`config.mk`:
```
export PLATFORM = asap7
export DESIGN_NAME = umstr_udp_hdr_insert_flat
export DESIGN_NICKNAME = d
export VERILOG_FILES = /design/src/rtl/umstr_udp_hdr_insert_if.sv /design/src/rtl/umstr_udp_hdr_insert.sv /design/src/flat_wrapper.sv
export SDC_FILE = /design/constraint.sdc
export NUM_CORES = 1
export LEC_CHECK = 0
export BUFFER_PORTS_ARGS = -buffer_cell BUFx2_ASAP7_75t_R
export CAP_MARGIN = 20
export CORE_ASPECT_RATIO = 0.7
export CORE_MARGIN = 0.5
export CORE_UTILIZATION = 55
export CORNER = WC
export DETAILED_ROUTE_END_ITERATION = 10
export PLACE_DENSITY = 0.92
export RECOVER_POWER = 25
export REMOVE_ABC_BUFFERS = 1
export SETUP_SLACK_MARGIN = 40.0
export SKIP_LAST_GASP = 1
export SYNTH_ARGS = -nofsm -noshare
export SYNTH_HDL_FRONTEND = slang
export SYNTH_SLANG_ARGS = --single-unit
```
`constraint.sdc`:
```
# times in ps, capacitances in fF
create_clock -name clk -period 4140 [get_ports clk]
set_input_delay 207 -clock clk [delete_from_list [all_inputs] [get_ports clk]]
set_output_delay 207 -clock clk [all_outputs]
set_load 5 [all_outputs]
```
`src/rtl/umstr_udp_hdr_insert_if.sv`:
```
// umstr_udp_hdr_insert_if
//   32-bit byte-enabled stream used on both sides of the UDP header inserter.
//   Signals: tdata (32, [31:24] first byte on wire), tvld, tlast,
//            tkeep (4, [3] qualifies [31:24]), trdy.
//   Modports: master drives tdata/tvld/tlast/tkeep and samples trdy;
//             slave is the mirror image.
//
// Handshake: a beat transfers on a rising clk edge where tvld && trdy.
// While tvld is high and trdy is low, the master holds tdata/tkeep/tlast
// and tvld stable. trdy may depend combinationally on tvld and on state;
// tvld never depends on trdy.
interface umstr_udp_hdr_insert_if;
  logic [31:0] tdata;
  logic        tvld;
  logic        tlast;
  logic [3:0]  tkeep;
  logic        trdy;

  modport master (output tdata, output tvld, output tlast, output tkeep, input trdy);
  modport slave  (input tdata, input tvld, input tlast, input tkeep, output trdy);
endinterface

```
`src/rtl/umstr_udp_hdr_insert.sv`:
```
// umstr_udp_hdr_insert
//   Prepends the 8-byte UDP header (ports, length, checksum) to a 32-bit
//   payload stream. The checksum covers the IPv4 pseudo-header, the UDP
//   header and the payload sum supplied by the upstream stage.
// Parameters:
//   CSUM_EN  1 = compute checksum, 0 = checksum field sent as 16'h0000
// Ports:
//   clk, reset_n          clock, asynchronous active-low reset
//   hdr_ip_dest_i/src_i   IPv4 addresses, stable for the whole packet
//   hdr_port_dest_i/src_i UDP ports
//   user_data_csum_i      folded ones-complement sum of the payload
//   user_data_len_i       payload length in bytes
//   user                  payload stream in (slave)
//   hdr_ip_dest_o/src_o   addresses latched at packet start
//   ip_payload_len_o      UDP length (payload length + 8)
//   udp                   UDP datagram stream out (master)
//   dbg_state             current FSM state encoding
module umstr_udp_hdr_insert #(
  parameter bit CSUM_EN = 1'b1
) (
  input  logic                          clk,
  input  logic                          reset_n,
  input  logic [31:0]                   hdr_ip_dest_i,
  input  logic [31:0]                   hdr_ip_src_i,
  input  logic [15:0]                   hdr_port_dest_i,
  input  logic [15:0]                   hdr_port_src_i,
  input  logic [15:0]                   user_data_csum_i,
  input  logic [15:0]                   user_data_len_i,
  umstr_udp_hdr_insert_if.slave         user,
  output logic [31:0]                   hdr_ip_dest_o,
  output logic [31:0]                   hdr_ip_src_o,
  output logic [15:0]                   ip_payload_len_o,
  umstr_udp_hdr_insert_if.master        udp,
  output logic [2:0]                    dbg_state
);

  typedef enum logic [2:0] {
    IDLE = 3'd0,
    CSUM = 3'd1,
    HDR0 = 3'd2,
    HDR1 = 3'd3,
    DATA = 3'd4
  } state_t;

  state_t      state, state_n;
  logic [15:0] port_src_q, port_dst_q, data_csum_q, csum_q;
  logic [19:0] acc;
  logic [16:0] fold1;
  logic [15:0] fold2, csum_calc;
  logic        ld;

  // Next-cycle contents of the output register
  logic        o_we, o_vld, o_last;
  logic [31:0] o_data;
  logic [3:0]  o_keep;

  // Output register may take a new value when empty or being drained.
  assign ld        = !udp.tvld || udp.trdy;
  assign user.trdy = (state == DATA) && ld;
  assign dbg_state = state;

  // Checksum from the latched fields; only sampled while in CSUM.
  // Ten 16-bit terms fit in 20 bits, so two folds always suffice.
  always_comb begin
    acc = 20'(hdr_ip_src_o[31:16])  + 20'(hdr_ip_src_o[15:0])
        + 20'(hdr_ip_dest_o[31:16]) + 20'(hdr_ip_dest_o[15:0])
        + 20'h00011                 + 20'(ip_payload_len_o)
        + 20'(port_src_q)           + 20'(port_dst_q)
        + 20'(ip_payload_len_o)     + 20'(data_csum_q);
    fold1 = {1'b0, acc[15:0]} + {13'b0, acc[19:16]};
    fold2 = fold1[15:0] + {15'b0, fold1[16]};
    csum_calc = ~fold2;
    // A computed zero is sent as all-ones; zero on the wire means "none".
    if (csum_calc == 16'h0000) csum_calc = 16'hFFFF;
    if (!CSUM_EN) csum_calc = 16'h0000;
  end

  always_comb begin
    state_n = state;
    o_we    = ld;   // an idle or drained register clears its valid
    o_vld   = 1'b0;
    o_last  = 1'b0;
    o_data  = 32'h0;
    o_keep  = 4'h0;
    case (state)
      IDLE: if (user.tvld) state_n = CSUM;
      CSUM: state_n = HDR0;
      HDR0: if (ld) begin
        o_vld   = 1'b1;
        o_data  = {port_src_q, port_dst_q};
        o_keep  = 4'hF;
        state_n = HDR1;
      end
      HDR1: if (ld) begin
        o_vld   = 1'b1;
        o_data  = {ip_payload_len_o, csum_q};
        o_keep  = 4'hF;
        state_n = DATA;
      end
      DATA: if (ld && user.tvld) begin
        o_vld  = 1'b1;
        o_data = user.tdata;
        o_keep = user.tkeep;
        o_last = user.tlast;
        if (user.tlast) state_n = IDLE;
      end
      default: state_n = IDLE;
    endcase
  end

  always_ff @(posedge clk or negedge reset_n) begin
    if (!reset_n) begin
      state            <= IDLE;
      port_src_q       <= '0;
      port_dst_q       <= '0;
      data_csum_q      <= '0;
      csum_q           <= '0;
      hdr_ip_dest_o    <= '0;
      hdr_ip_src_o     <= '0;
      ip_payload_len_o <= '0;
      udp.tdata        <= '0;
      udp.tvld         <= 1'b0;
      udp.tlast        <= 1'b0;
      udp.tkeep        <= '0;
    end else begin
      state <= state_n;
      // Header fields are captured once per packet, on IDLE exit only.
      if (state == IDLE && user.tvld) begin
        port_src_q       <= hdr_port_src_i;
        port_dst_q       <= hdr_port_dest_i;
        data_csum_q      <= user_data_csum_i;
        hdr_ip_dest_o    <= hdr_ip_dest_i;
        hdr_ip_src_o     <= hdr_ip_src_i;
        ip_payload_len_o <= user_data_len_i + 16'd8;
      end
      if (state == CSUM) csum_q <= csum_calc;
      if (o_we) begin
        udp.tdata <= o_data;
        udp.tvld  <= o_vld;
        udp.tlast <= o_last;
        udp.tkeep <= o_keep;
      end
    end
  end

endmodule

```
`src/flat_wrapper.sv`:
```
// flat-port wrapper written by rule: the top's interface ports become plain ports
module umstr_udp_hdr_insert_flat 
#(
  parameter bit CSUM_EN = 1'b1
)
  (clk, reset_n, hdr_ip_dest_i, hdr_ip_src_i, hdr_port_dest_i, hdr_port_src_i, user_data_csum_i, user_data_len_i, hdr_ip_dest_o, hdr_ip_src_o, ip_payload_len_o, dbg_state, user_tdata, user_tvld, user_tlast, user_tkeep, user_trdy, udp_tdata, udp_tvld, udp_tlast, udp_tkeep, udp_trdy);
  umstr_udp_hdr_insert_if user_i ();
  umstr_udp_hdr_insert_if udp_i ();
  input  logic clk;
  input  logic reset_n;
  input  logic [31:0] hdr_ip_dest_i;
  input  logic [31:0] hdr_ip_src_i;
  input  logic [15:0] hdr_port_dest_i;
  input  logic [15:0] hdr_port_src_i;
  input  logic [15:0] user_data_csum_i;
  input  logic [15:0] user_data_len_i;
  output logic [31:0] hdr_ip_dest_o;
  output logic [31:0] hdr_ip_src_o;
  output logic [15:0] ip_payload_len_o;
  output logic [2:0] dbg_state;
  input wire logic [$bits(user_i.tdata)-1:0] user_tdata;
  input wire logic [$bits(user_i.tvld)-1:0] user_tvld;
  input wire logic [$bits(user_i.tlast)-1:0] user_tlast;
  input wire logic [$bits(user_i.tkeep)-1:0] user_tkeep;
  output wire logic [$bits(user_i.trdy)-1:0] user_trdy;
  output wire logic [$bits(udp_i.tdata)-1:0] udp_tdata;
  output wire logic [$bits(udp_i.tvld)-1:0] udp_tvld;
  output wire logic [$bits(udp_i.tlast)-1:0] udp_tlast;
  output wire logic [$bits(udp_i.tkeep)-1:0] udp_tkeep;
  input wire logic [$bits(udp_i.trdy)-1:0] udp_trdy;
  assign user_i.tdata = user_tdata;
  assign user_i.tvld = user_tvld;
  assign user_i.tlast = user_tlast;
  assign user_i.tkeep = user_tkeep;
  assign user_trdy = user_i.trdy;
  assign udp_tdata = udp_i.tdata;
  assign udp_tvld = udp_i.tvld;
  assign udp_tlast = udp_i.tlast;
  assign udp_tkeep = udp_i.tkeep;
  assign udp_i.trdy = udp_trdy;
  umstr_udp_hdr_insert #(.CSUM_EN(CSUM_EN)) u_core (.clk(clk), .reset_n(reset_n), .hdr_ip_dest_i(hdr_ip_dest_i), .hdr_ip_src_i(hdr_ip_src_i), .hdr_port_dest_i(hdr_port_dest_i), .hdr_port_src_i(hdr_port_src_i), .user_data_csum_i(user_data_csum_i), .user_data_len_i(user_data_len_i), .user(user_i), .hdr_ip_dest_o(hdr_ip_dest_o), .hdr_ip_src_o(hdr_ip_src_o), .ip_payload_len_o(ip_payload_len_o), .udp(udp_i), .dbg_state(dbg_state));
endmodule
```
Word-level counts from Yosys, hierarchy flattened. Index checks and enable logic that the tools add are counted.

Register bits after elaboration: 185. Latch bits: 0. Bits in writable memories: 0. Memory bits (read-only): 0. Bits of input ports: 169. Output and inout port bits: 122. Word-level logic and storage cells: 58. Memories kept: 0.

Add/sub/neg operators: 12. Multipliers: 0. Div/mod/pow operators: 0. $lt $le $gt $ge: 0. Equal/unequal tests: 9. Shift-type cells: 0. Multiplexer cells: 15. Bitwise logic cells: 1. Reduce and logical (&&, ||, !) cells: 9.

Operators with widths (number): $add 20x16->20 (7); $pmux 32 s3 (1); $mux 32 (1); $add 20x5->20 const B (1); $add 16x16->17 (1); $add 16x4->17 (1); $add 16x1->16 (1); $add 16x4->16 const B (1); $logic_not 16->1 (1); $mux 16 (1); $not 16->16 (1); $mux 3 (5); $pmux 3 s5 (1); $pmux 4 s2 (1); $eq 3x2->1 const B (2); $ne 2x2->1 const B (3); $reduce_and 5->1 (1); $mux 4 (1); $ne 2x1->1 const B (2); $eq 3x1->1 const B (1); $eq 3x3->1 const B (1); $logic_and 1x1->1 (3); $logic_not 3->1 (1); $mux 1 (3); other kinds (4) (4).

Longest topological paths before layout. Gate-level depths: netlist of run 1.

Depth in word-level cells: 14. Depth in mapped cells: 35. Gate-level depth less buffers: 31.

Worst setup path before layout of run 1. Ideal clock, no wire load.

Kind: reg2reg. Start point: register u_core.hdr_ip_src_o[17]. End point: register u_core.csum_q[14]. Setup time: 33.3 ps. Arrival: 1871.9 ps. Required time: 4106.7 ps. Setup slack: 2234.9 ps. Cell stages (with the launch flop): 33. Path buffers: 2. Period minus slack after synthesis: 1905.1 ps. Path through: DFFASRHQNx1 > INVx1 > FAx1 > MAJx2 > OA221x2 > OA222x2 > OR4x1 > MAJx2 > OA21x2 > MAJx2 > AO21x1 > NAND2x1 > XNOR2x2 > FAx1 > FAx1 > FAx1 > INVx1 > FAx1 > XNOR2x2 > OR5x1 > NAND2x1 > AO31x2 > OA21x2 > XNOR2x2 > FAx1 > OA211x2 > BUFx6f > OR4x2 > AND4x1 > AND5x1 > AND4x2 > BUFx12f > OR2x6.

Word-level cells in the longest chain between the ends: 14.

Ends and longest elaborated chain: from (decl) (RTL line umstr_udp_hdr_insert.sv:31) `output logic [31:0] hdr_ip_src_o,`; from (signal assigned) (RTL line umstr_udp_hdr_insert.sv:133) `hdr_ip_src_o <= hdr_ip_src_i;`; $add 16x16->17 * (RTL line umstr_udp_hdr_insert.sv:65) `acc = 20'(hdr_ip_src_o[31:16]) + 20'(hdr_ip_src_o[15:0])`; $add 20x16->20 * (2 in a row) (RTL line umstr_udp_hdr_insert.sv:66) `+ 20'(hdr_ip_dest_o[31:16]) + 20'(hdr_ip_dest_o[15:0])`; $add 20x5->20 * (RTL line umstr_udp_hdr_insert.sv:67) `+ 20'h00011 + 20'(ip_payload_len_o)`; $add 20x16->20 * (RTL line umstr_udp_hdr_insert.sv:67); $add 20x16->20 * (2 in a row) (RTL line umstr_udp_hdr_insert.sv:68) `+ 20'(port_src_q) + 20'(port_dst_q)`; $add 20x16->20 * (2 in a row) (RTL line umstr_udp_hdr_insert.sv:69) `+ 20'(ip_payload_len_o) + 20'(data_csum_q);`; $add 16x4->17 * (RTL line umstr_udp_hdr_insert.sv:70) `fold1 = {1'b0, acc[15:0]} + {13'b0, acc[19:16]};`; $add 16x1->16 * (RTL line umstr_udp_hdr_insert.sv:71) `fold2 = fold1[15:0] + {15'b0, fold1[16]};`; $not 16->16 * (RTL line umstr_udp_hdr_insert.sv:72) `csum_calc = ~fold2;`; $logic_not 16->1 (RTL line umstr_udp_hdr_insert.sv:74) `if (csum_calc == 16'h0000) csum_calc = 16'hFFFF;`; $mux 16 * (RTL line umstr_udp_hdr_insert.sv:74); to (signal assigned) (RTL line umstr_udp_hdr_insert.sv:136) `if (state == CSUM) csum_q <= csum_calc;`; to (decl) (RTL line umstr_udp_hdr_insert.sv:46) `logic [15:0] port_src_q, port_dst_q, data_csum_q, csum_q;`.

Mark *: on every way between the ends. The rest lies on a longest branch, timed or not. A chain may end at the register's enable or synchronous reset.

Worst setup path after layout of run 1.
Start point: register u_core.hdr_ip_src_o[17]. End point: register u_core.csum_q[0].

The elaborated chain is that of the path after synthesis.

==> results of run 1 <==
-- critical path: cells and delay by family, from the launching register on --
family | cells | cell delay (ps)
buf+inv | 2 | 74
flops | 1 | 103
simple gates | 11 | 554
fa+ha+maj | 9 | 695
compound gates | 7 | 408
xor+xnor | 2 | 160
-- metrics by stage --
stage	instances	setup slack [ps]	util, %
global placement	1926	2168	64.4
finish	1958	2107	66.7
global route	1958	2032	66.7
detailed placement	1926	2124	64.4
CTS	1958	2109	66.7
floorplan	1512	2197	-
-- cell usage after synthesis, types with 2 or more instances --
cell type                count
INVx1_ASAP7_75t_R          255
DFFASRHQNx1_ASAP7_75t_R    185
AO21x1_ASAP7_75t_R         144
AND2x2_ASAP7_75t_R         131
FAx1_ASAP7_75t_R            82
OA21x2_ASAP7_75t_R          73
NAND2x1_ASAP7_75t_R         65
XNOR2x2_ASAP7_75t_R         64
BUFx2_ASAP7_75t_R           56
NOR2x1_ASAP7_75t_R          48
OA222x2_ASAP7_75t_R         33
XOR2x2_ASAP7_75t_R          32
AND3x1_ASAP7_75t_R          28
OR2x2_ASAP7_75t_R           23
MAJx2_ASAP7_75t_R           19
OA211x2_ASAP7_75t_R         17
OR3x1_ASAP7_75t_R           17
OAI21x1_ASAP7_75t_R         16
AOI21x1_ASAP7_75t_R         12
AO221x1_ASAP7_75t_R          9
AND4x1_ASAP7_75t_R           8
OR2x6_ASAP7_75t_R            7
NAND3x1_ASAP7_75t_R          6
OR4x1_ASAP7_75t_R            6
OA31x2_ASAP7_75t_R           5
AND5x1_ASAP7_75t_R           4
AO21x2_ASAP7_75t_R           4
OR2x4_ASAP7_75t_R            4
AO22x1_ASAP7_75t_R           3
BUFx6f_ASAP7_75t_R           3
NOR3x1_ASAP7_75t_R           3
OA22x2_ASAP7_75t_R           3
AND4x2_ASAP7_75t_R           2
AO211x2_ASAP7_75t_R          2
AOI211x1_ASAP7_75t_R         2
AOI221x1_ASAP7_75t_R         2
OAI22x1_ASAP7_75t_R          2
OR4x2_ASAP7_75t_R            2
OR5x1_ASAP7_75t_R            2
-- cell type report --
class / count / area share, %
clock buffer: 24 / 2.91
clock inverter: 8 / 0.570
inverter: 255 / 4.90
multi-input combinational: 887 / 46.1
sequential: 185 / 30.8
tap: 114 / 1.46
tie: 185 / 3.55
timing repair buffer: 300 / 9.70
-- cells by family (layout without fill, tap and decap cells) --
logic type               Yosys count  in the layout  share of synthesized area (%)
adder cells (fa/ha/maj)          101            101                           10.1
buffers and inverters            315            587                           8.34
AO/OA/AOI/OAI                    331            331                           19.3
other                              1            185                         0.0229
AND/OR/NAND/NOR                  359            359                           17.5
flip-flops                       185            185                           36.7
XOR/XNOR                          96             96                           8.05
-- state kept, by name (all words and copies together) (netlist names) --
| name | flops |
|---|---|
| u_core.hdr_ip_src_o | 32 |
| u_core.udp.tdata | 32 |
| u_core.hdr_ip_dest_o | 32 |
| u_core.dbg_state | 3 |
| u_core.port_dst_q | 16 |
| u_core.ip_payload_len_o | 16 |
| u_core.udp.tvld | 1 |
| u_core.data_csum_q | 16 |
| u_core.csum_q | 16 |
| u_core.port_src_q | 16 |
| u_core.udp.tlast | 1 |
| u_core.udp.tkeep | 4 |
-- path summary, 6_finish.rpt --
path                                      endpoint  slack, ps                    start
setup / recovery                  u_core.csum_q[0]       2107  u_core.hdr_ip_src_o[17]
hold / removal                    u_core.udp.tlast        103         u_core.udp.tlast
setup reg to reg                  u_core.csum_q[0]       2107  u_core.hdr_ip_src_o[17]
hold reg to reg                   u_core.udp.tlast        103         u_core.udp.tlast
max in group asynchronous  u_core.hdr_ip_src_o[16]       3489                  reset_n
min in group asynchronous     u_core.udp.tdata[30]        216                  reset_n
-- layer usage --
layer	vias to the layer above	part of all wire [%]	GRT usage, %
M7	-	0	0
M6	0	0	0
M5	0	2.6	2.81
M4	179	17	4.80
M3	1317	47	25.2
M2	7686	34	34.9
M1	5023	-	-
==> results.md, run 1 <==
- Count of synthesis-stage warnings from yosys: 1
- Initial core utilization: between 50 and 60%
- Sum of M3 wire segment lengths after detailed routing: around 2000 um
- Post-synth top area share: approximately 37%
- Net count reported at finish: about 2100
- Vias in the first global route: ~13000
- Most common cell after layout, fill and taps aside: BUFx2_ASAP7_75t_R
- Area of the die: 386 um^2
- Category of the most critical setup path: reg -> reg
- Failing checks: slew limit
- Number of detailed-routing iterations run before antenna repair: 6
- Quantity of gates resized following cts: 0
- Clock edge transition at the registers on the reported setup and hold paths: ~21 ps
- Root buffer cell: BUFx8_ASAP7_75t_R
- Cell taking the most area after synthesis: DFFASRHQNx1_ASAP7_75t_R
- Number of buffer cells added on primary ports: 290
- Portion of the post-synthesis area used by sequential elements: a little under two fifths
- Overflow left after global routing: 0
- Worst EP arrival: 2117 ps
- Number of H-tree levels: 4
- Hold path depth: 2
- Data required time of the worst path: about 4200 ps
- Total Negative Setup Slacks: 0 ps
- Final setup violation count: 0
- CORE AREA: approximately 340 um^2
- Via count: about 14000
- Finished Cell Area: about 230 um^2
- Path depth of the worst reg2reg path: 31
- Insertion delay of the later-clocked pin in the worst-skew pair: 122 ps
- Final wirelength: between 4000 and 5000 um
- DRC violation count after routing: 0
- Cell types occupying the most area after synthesis: DFFASRHQNx1_ASAP7_75t_R 37%, FAx1_ASAP7_75t_R 8.8%, AO21x1_ASAP7_75t_R 6.6%
- Die H: roughly 17 um
- Ant. Diodes: 0
- Clock tree from TritonCTS: done
- Post-synthesis average cell area: around 0.14 um^2
- Final cycle utilization of the critical path: between 40% and 50%
- Time the final worst path needs with I/O delays and setup: 2033 ps
- Clk sinks: between 150 and 200
- Hold WS: a little over 100 ps
- Max FO, Critical Path: 15
- Average wire per cell in the routed design: around 2.2 um
- Area growth from synthesis to layout: 19.2%
- Pin slew with the least headroom to its limit: ~550 ps
- Wire length on M2: 1450 um
- Unrepaired setup endpoints after global routing: no
- Number of cell rows: 57
- Fraction of registers with async set/reset: 100%
- Count of cell types in the netlist: 48
- Remaining antenna violation count: 0
- Detailed-placement wirelength estimate: approximately 3300 um
- Pin count of the biggest net entering global routing: a little under 100
- Floorplan die width: between 20 and 25 um
- Commonest cells after routing, fill and taps aside: 296 x BUFx2_ASAP7_75t_R, 255 x INVx1_ASAP7_75t_R, 185 x DFFASRHQNx1_ASAP7_75t_R, 185 x TIEHIx1_ASAP7_75t_R, 144 x AO21x1_ASAP7_75t_R
- Ratio of cells with drive above 1 in the final layout: between 40% and 50%
- Hold bufs inserted after CTS: 0
- Post-CTS setup buffer count: 0
- Sort of element at the end of the critical path: flip-flop
- Critical-path top delay cell: FAx1_ASAP7_75t_R
- Largest stage delay on the critical path: approximately 160 ps
- Most instantiated flip-flop cell in the synthesis netlist: DFFASRHQNx1_ASAP7_75t_R
- Final clock skew: roughly 14 ps
- Storage element area: 70.1 um^2
- Max-cap violations: 0
- Number of clock buffers inserted by TritonCTS: 17
- Final count of hold timing violations: 0
- Fill cells: around 1600
- Overall fraction of global-route tracks in use: between 10% and 20%
- Global-route wire length before repair: 6720 um
- Flops & latches, synth: 185
- Max Freq: ~500 MHz
- Top-level I/O count: just under 300
- Drt initial violations: ~440
- Crit path launch type: flip-flop
- Result of the run: finished, violations left
- Max transition margin: -71.1%
- Number of max-slew violations in the final report: 150
- RePlAce Congestion: around 0.57
- Buffers from clock root to sink, at most: 2
- Cell count after synthesis: between 1000 and 1500
- Detail-routed via count per cell: slightly above 7
- Dpl cell area: about 220 um^2
- Mapped Area: 191 um^2
- Worst min-delay path class: reg -> reg
- Footprint of the multi-input gates: roughly 110 um^2
- Critical Path Most Common Cell: FAx1_ASAP7_75t_R
- M4 routed wirelength: 714 um
Power of run 1 is left out: the tool's default activity adds up to more than one toggle a clock period on the data nets, which glitch-free logic cannot reach.
==> inputs of run 2 (changes only) <==
==> constraint.sdc (replaced) <==
# times in ps, capacitances in fF
create_clock -name clk -period 1970 [get_ports clk]
set_input_delay 98.5 -clock clk [delete_from_list [all_inputs] [get_ports clk]]
set_output_delay 98.5 -clock clk [all_outputs]
set_load 5 [all_outputs]
==> run 2 against run 1 <==
- the run still ends with slew limit unresolved
- utilization up 1.1 points
- wire length up 1.6%
- sequential cell count unchanged
- largest cell class unchanged
- worst hold slack worse by 92 ps
- setup slack worse by 2000 ps
- critical path depth up 2
- via count up 1.5%
- global-route usage up 0.092 points
==> results.md, run 2 (synthesis gave the netlist of run 1 again) <==
- Result of the run: finished, violations left
- Failing checks: slew limit
- Number of detailed-routing iterations run before antenna repair: 4 (-2)
- Vias in the first global route: 13500 (+0.10%)
- Data required time of the worst path: 2051 ps (-2173 ps)
- Detail-routed via count per cell: 7.21 (-0.56%)
- CORE AREA: 342 um^2 (unchanged)
- Floorplan die width: 23.3 um (unchanged)
- Drt initial violations: 355 (-19%)
- Most common cell after layout, fill and taps aside: BUFx2_ASAP7_75t_R
- Detailed-placement wirelength estimate: 3340 um (about the same)
- Kind of cell with the highest combined delay on the critical path: adder cells
- Number of H-tree levels: 4 (unchanged)
- Unrepaired setup endpoints after global routing: yes
- Worst EP arrival: 1974 ps (-143 ps)
- Wire length on M2: 1500 um (+3.4%)
- Initial core utilization: 56.0% (unchanged)
- Number of cell rows: 57 (unchanged)
- Critical-path top delay cell: DFFASRHQNx1_ASAP7_75t_R
- Ratio of cells with drive above 1 in the final layout: 42.5% (+1.4 points)
- Worst min-delay path class: in -> reg
- Clk sinks: 185 (unchanged)
- Register-to-register path setup slack: 77 ps (-2030 ps)
- Overflow left after global routing: 0 (unchanged)
- Final wirelength: 4350 um (+1.6%)
- Number of buffer and inverter stages on the critical path: 3 (+1)
- Clock edge transition at the registers on the reported setup and hold paths: 22 ps (about the same)
- Number of buffer cells added on primary ports: 290 (unchanged)
- Final cycle utilization of the critical path: 96.1% (+47 points)
- Clock tree from TritonCTS: done
- Average wire per cell in the routed design: 2.18 um (-0.47%)
- Global-route wire length before repair: 6780 um (+0.88%)
- Final count of hold timing violations: 0 (unchanged)
- Worst R2R Start: u_core.hdr_ip_src_o[16]
- Via count: 14400 (+1.5%)
- Pin slew with the least headroom to its limit: 514 ps (-33.8 ps)
- Setup crit start: u_core.hdr_ip_src_o[16]
- Critical Path Most Common Cell: FAx1_ASAP7_75t_R
- Number of max-slew violations in the final report: 171 (+14%)
- M4 routed wirelength: 692 um (-3.1%)
- RePlAce Congestion: 0.576 (+0.89%)
- Top-level I/O count: 291 (unchanged)
- Origin of the worst min-delay path: hdr_port_src_i[1]
- Time the final worst path needs with I/O delays and setup: 1893 ps (-140 ps)
- DRC violation count after routing: 0 (unchanged)
- Sum of M3 wire segment lengths after detailed routing: 2040 um (+1.8%)
- Largest registers: u_core.hdr_ip_dest_o (32), u_core.hdr_ip_src_o (32), u_core.udp.tdata (32)
- Ant. Diodes: 0 (unchanged)
- Max FO, Critical Path: 7 (-8)
- Pin count of the biggest net entering global routing: 98 (unchanged)
- Insertion delay of the later-clocked pin in the worst-skew pair: 117 ps (-4 ps)
- Max-cap violations: 0 (unchanged)
- Largest stage delay on the critical path: 112 ps (-44 ps)
- Sort of element at the end of the critical path: flip-flop
- Overall fraction of global-route tracks in use: 13.7% (+0.092 points)
- Final clock skew: 9.25 ps (-4.74 ps)
- Net count reported at finish: 2123 (+2.0%)
- Non-Filler Instances: 1999 (+2.1%)
- Category of the most critical setup path: reg -> reg
- Final setup violation count: 0 (unchanged)
- Area of the die: 386 um^2 (unchanged)
- Root buffer cell: BUFx8_ASAP7_75t_R
- Finished Cell Area: 232 um^2 (+1.6%)
- Buffers from clock root to sink, at most: 2 (unchanged)
- Dpl cell area: 220 um^2 (+0.11%)
- Area growth from synthesis to layout: 21.1%
- Max transition margin: -60.5% (+11 points)
- Max Freq: 528 MHz (+7.4%)
- # placed instances: 1930 (+0.21%)
- Commonest cells after routing, fill and taps aside: 323 x BUFx2_ASAP7_75t_R, 253 x INVx1_ASAP7_75t_R, 185 x DFFASRHQNx1_ASAP7_75t_R, 185 x TIEHIx1_ASAP7_75t_R, 144 x AO21x1_ASAP7_75t_R
- Total Negative Setup Slacks: 0 ps (unchanged)
- Remaining antenna violation count: 0 (unchanged)
- Number of clock buffers inserted by TritonCTS: 17 (unchanged)
- Die H: 16.6 um (unchanged)
- Crit path launch type: flip-flop
[run 2: changes by cell type in the layout (fill, tap and decap cells not counted), sizes merged]
cell and delta:
BUF +36, CKINVDC +3, INV +1, OA211 +1
[run 2: layout make-up]
| cell class | count | area [um^2] |
|---|---|---|
| timing repair buffer | 340 | 25.3 |
| clock inverter | 12 | 2.35 |
| multi-input combinational | 888 | 105 |
| tie | 185 | 8.09 |
| tap | 114 | 3.32 |
| fill | 1641 | 110 |
| sequential | 185 | 70.1 |
| inverter | 255 | 11.2 |
| clock buffer | 20 | 5.76 |
[run 2: through the flow]
step	hold WS (ps)	setup WS (ps)	util, %
floorplan	70.3	27.2	-
global placement	103	-2.41	64.5
detailed placement	104	-44.2	64.5
CTS	8.50	41.7	67.2
global route	5.45	13.8	67.8
finish	11.2	77.4	67.8
[run 2: path summary, 6_finish.rpt]
path	to	cells past startpoint
max reg2reg	u_core.csum_q[0]	33
max in group asynchronous	u_core.udp.tdata[24]	4
min	u_core.port_src_q[1]	2
min in group asynchronous	u_core.udp.tdata[13]	2
min reg2reg	u_core.csum_q[3]	2
max	u_core.csum_q[0]	33
[run 2: repair_timing]
item | in CTS | in global routing
gates resized for setup | 1 | 7
hold buffers | 1 | 0
setup buffers | 11 | 24
endpoints found under the hold margin | 13 | 0
pin swaps | 9 | 31
gates cloned | 1 | 0
endpoints found under the setup margin | 16 | 16
[run 2: layer usage]
| metal | vias to the layer above | share of wire [%] | global-route usage (%) |
|---|---|---|---|
| M3 | 1310 | 47 | 25.7 |
| M6 | 0 | 0 | 0 |
| M7 | - | 0 | 0 |
| M1 | 5103 | - | - |
| M5 | 0 | 2.6 | 2.52 |
| M4 | 186 | 16 | 4.66 |
| M2 | 7822 | 35 | 35.1 |
[run 2: worst register-to-register path, delay by kind of cell, from the launching register on]
kind | cells | stage delay (ps)
fa+ha+maj | 9 | 629
flops | 1 | 112
compound gates | 9 | 401
simple gates | 9 | 438
xor+xnor | 3 | 165
buf+inv | 3 | 112
Power of run 2 is left out for the same reason.
==> inputs of run 3 (changes only) <==
--- a/config.mk
+++ b/config.mk
@@ -14,7 +14,6 @@
 export DETAILED_ROUTE_END_ITERATION = 10
 export PLACE_DENSITY = 0.92
 export RECOVER_POWER = 25
-export REMOVE_ABC_BUFFERS = 1
 export SETUP_SLACK_MARGIN = 40.0
 export SKIP_LAST_GASP = 1
 export SYNTH_ARGS = -nofsm -noshare
==> constraint.sdc (replaced) <==
# times in ps, capacitances in fF
create_clock -name clk -period 2050 [get_ports clk]
set_input_delay 102.5 -clock clk [delete_from_list [all_inputs] [get_ports clk]]
set_output_delay 102.5 -clock clk [all_outputs]
set_load 5 [all_outputs]
==> run 3 against run 2 <==
- sequential cell count unchanged
- worst hold slack improved by 5.7 ps
- count of clock-buffer cells in the layout increased by 1
- via count rose by 1.5%
- fmax is 2.7% lower
- critical endpoint is now u_core.csum_q[7]
- the run still ends with slew limit unresolved
- setup slack better by 27 ps
- utilization fell by 0.72 points
==> results.md, run 3 (synthesis gave the netlist of run 1 again) <==
- Critical-path top delay cell: FAx1_ASAP7_75t_R
- Drt initial violations: 452 (+27%)
- Largest registers: u_core.hdr_ip_dest_o (32), u_core.hdr_ip_src_o (32), u_core.udp.tdata (32)
- Die H: 16.6 um (unchanged)
- CORE AREA: 342 um^2 (unchanged)
- RePlAce Congestion: 0.611 (+6.1%)
- Max Freq: 514 MHz (-2.7%)
- Unrepaired setup endpoints after global routing: no
- Max FO, Critical Path: 15 (+8)
- Worst R2R Start: u_core.hdr_ip_src_o[17]
- Time the final worst path needs with I/O delays and setup: 1946 ps (+53.2 ps)
- Result of the run: finished, violations left
- Detail-routed via count per cell: 7.40 (+2.5%)
- Max transition margin: -111% (-50 points)
- Insertion delay of the later-clocked pin in the worst-skew pair: 117 ps (about the same)
- Worst slack at placement: 31.6 ps (+75.8 ps)
- Final Util: 67.1% (-0.72 points)
- Pin slew with the least headroom to its limit: 674 ps (+160 ps)
- Ant. Diodes: 0 (unchanged)
- Path depth of the worst reg2reg path: 34 (+3.0%)
- Crit path capture: u_core.csum_q[7]
- Wire length on M2: 1400 um (-6.9%)
- Root buffer cell: BUFx8_ASAP7_75t_R
- Category of the most critical setup path: reg -> reg
- Buffers from clock root to sink, at most: 2 (unchanged)
- Data required time of the worst path: 2130 ps (+78 ps)
- Area growth from synthesis to layout: 19.8%
- Overflow left after global routing: 0 (unchanged)
- Hold path depth: 2 (unchanged)
- Initial core utilization: 56.0% (unchanged)
- Average wire per cell in the routed design: 2.31 um (+6.1%)
- Final clock skew: 9.59 ps (+0.344 ps)
- Total Negative Setup Slacks: 0 ps (unchanged)
- Setup crit start: u_core.hdr_ip_src_o[17]
- Worst EP arrival: 2025 ps (+52 ps)
- DRC violation count after routing: 0 (unchanged)
- Detailed-placement wirelength estimate: 3640 um (+9.0%)
- Sort of element at the end of the critical path: flip-flop
- Clk sinks: 185 (unchanged)
- Top-level I/O count: 291 (unchanged)
- Largest stage delay on the critical path: 120 ps (+7 ps)
- Number of cell rows: 57 (unchanged)
- Net count reported at finish: 2104 (-0.89%)
- Sum of M3 wire segment lengths after detailed routing: 2180 um (+6.7%)
- Most common cell after layout, fill and taps aside: BUFx2_ASAP7_75t_R
- Number of buffer cells added on primary ports: 290 (unchanged)
- Number of max-slew violations in the final report: 153 (-11%)
- Post-route worst setup slack: 104 ps (+26.8 ps)
- Clock edge transition at the registers on the reported setup and hold paths: 22 ps (about the same)
- Area of the die: 386 um^2 (unchanged)
- Overall fraction of global-route tracks in use: 14.4% (+0.67 points)
- Number of H-tree levels: 4 (unchanged)
- Final setup violation count: 0 (unchanged)
- Number of detailed-routing iterations run before antenna repair: 4 (unchanged)
- Crit path launch type: flip-flop
- Failing checks: slew limit
- Remaining antenna violation count: 0 (unchanged)
- Final wirelength: 4570 um (+5.0%)
- Clock tree from TritonCTS: done
- Number of clock buffers inserted by TritonCTS: 17 (unchanged)
- Register-to-register path setup slack: 104 ps (+27 ps)
- Vias in the first global route: 13500 (+0.45%)
- Critical Path Most Common Cell: FAx1_ASAP7_75t_R
- Max-cap violations: 0 (unchanged)
- Pin count of the biggest net entering global routing: 98 (unchanged)
- Global-route wire length before repair: 7040 um (+3.7%)
- Final cycle utilization of the critical path: 94.9% (-1.2 points)
- Worst flop-to-flop path endpoint: u_core.csum_q[7]
- Final count of hold timing violations: 0 (unchanged)
- Via count: 14600 (+1.5%)
- Worst min-delay path class: in -> reg
- Commonest cells after routing, fill and taps aside: 313 x BUFx2_ASAP7_75t_R, 254 x INVx1_ASAP7_75t_R, 185 x DFFASRHQNx1_ASAP7_75t_R, 185 x TIEHIx1_ASAP7_75t_R, 144 x AO21x1_ASAP7_75t_R
- M4 routed wirelength: 879 um (+27%)
- Floorplan die width: 23.3 um (unchanged)
- Highest metal used: M6
- Ratio of cells with drive above 1 in the final layout: 41.8% (-0.72 points)
run 3: changes by cell type in the layout (fill, tap and decap cells not counted), sizes merged:
cell / change
CKINVDC: -2
BUF: -18
run 3: stage by stage:
stage | instance area (um^2) | hold WS (ps) | instances
after global routing | 229 | 11.1 | 1979
after floorplan | 199 | 74.3 | 1572
final | 229 | 16.9 | 1979
after global placement | 220 | 103 | 1927
after detailed placement | 220 | 105 | 1927
after CTS | 228 | 14.7 | 1964
run 3: how the worst min path moves through the flow:
stage | start | end | slack (ps)
floorplan | reset_n | u_core.csum_q[0] | 74
global placement | u_core.udp.tlast | u_core.udp.tlast | 103
detailed placement | u_core.csum_q[3] | u_core.csum_q[3] | 105
CTS | hdr_port_src_i[13] | u_core.port_src_q[13] | 15
global route | hdr_port_dest_i[3] | u_core.port_dst_q[3] | 11
finish | hdr_port_src_i[7] | u_core.port_src_q[7] | 17
run 3: metal layers:
| metal | GRT usage (%) | vias up |
|---|---|---|
| M1 | - | 5067 |
| M2 | 35.1 | 7847 |
| M3 | 27.7 | 1546 |
| M4 | 5.83 | 172 |
| M5 | 2.52 | 6 |
| M6 | 0 | 0 |
| M7 | 0 | - |
run 3: layout make-up:
type | instances | area (um^2)
Sequential cell | 185 | 70.1
Tie cell | 185 | 8.09
Fill cell | 1528 | 112
Clock buffer | 21 | 5.86
Timing Repair Buffer | 321 | 23.7
Multi-Input combinational cell | 888 | 105
Clock inverter | 10 | 1.62
Tap cell | 114 | 3.32
Inverter | 255 | 11.2
run 3: repair_timing:
item                                   in CTS  in global routing
setup buffers                               5                 14
setup endpoints to repair                  14                 15
gates cloned                                0                  1
gates resized for setup                     0                  1
endpoints found under the hold margin       6                  0
pin swaps                                   3                 11
hold buffers                                1                  0
run 3: critical path: cells and delay by family (launching register included):
kind                       cells  cell delay (ps)
AOI/OAI and AO/OA              6              278
xor gates and xnor gates       2              131
adders and majority gates      9              634
buffers and inverters          5              183
DFF                            1              110
and+or+nand+nor               12              564
Power of run 3 is left out for the same reason.
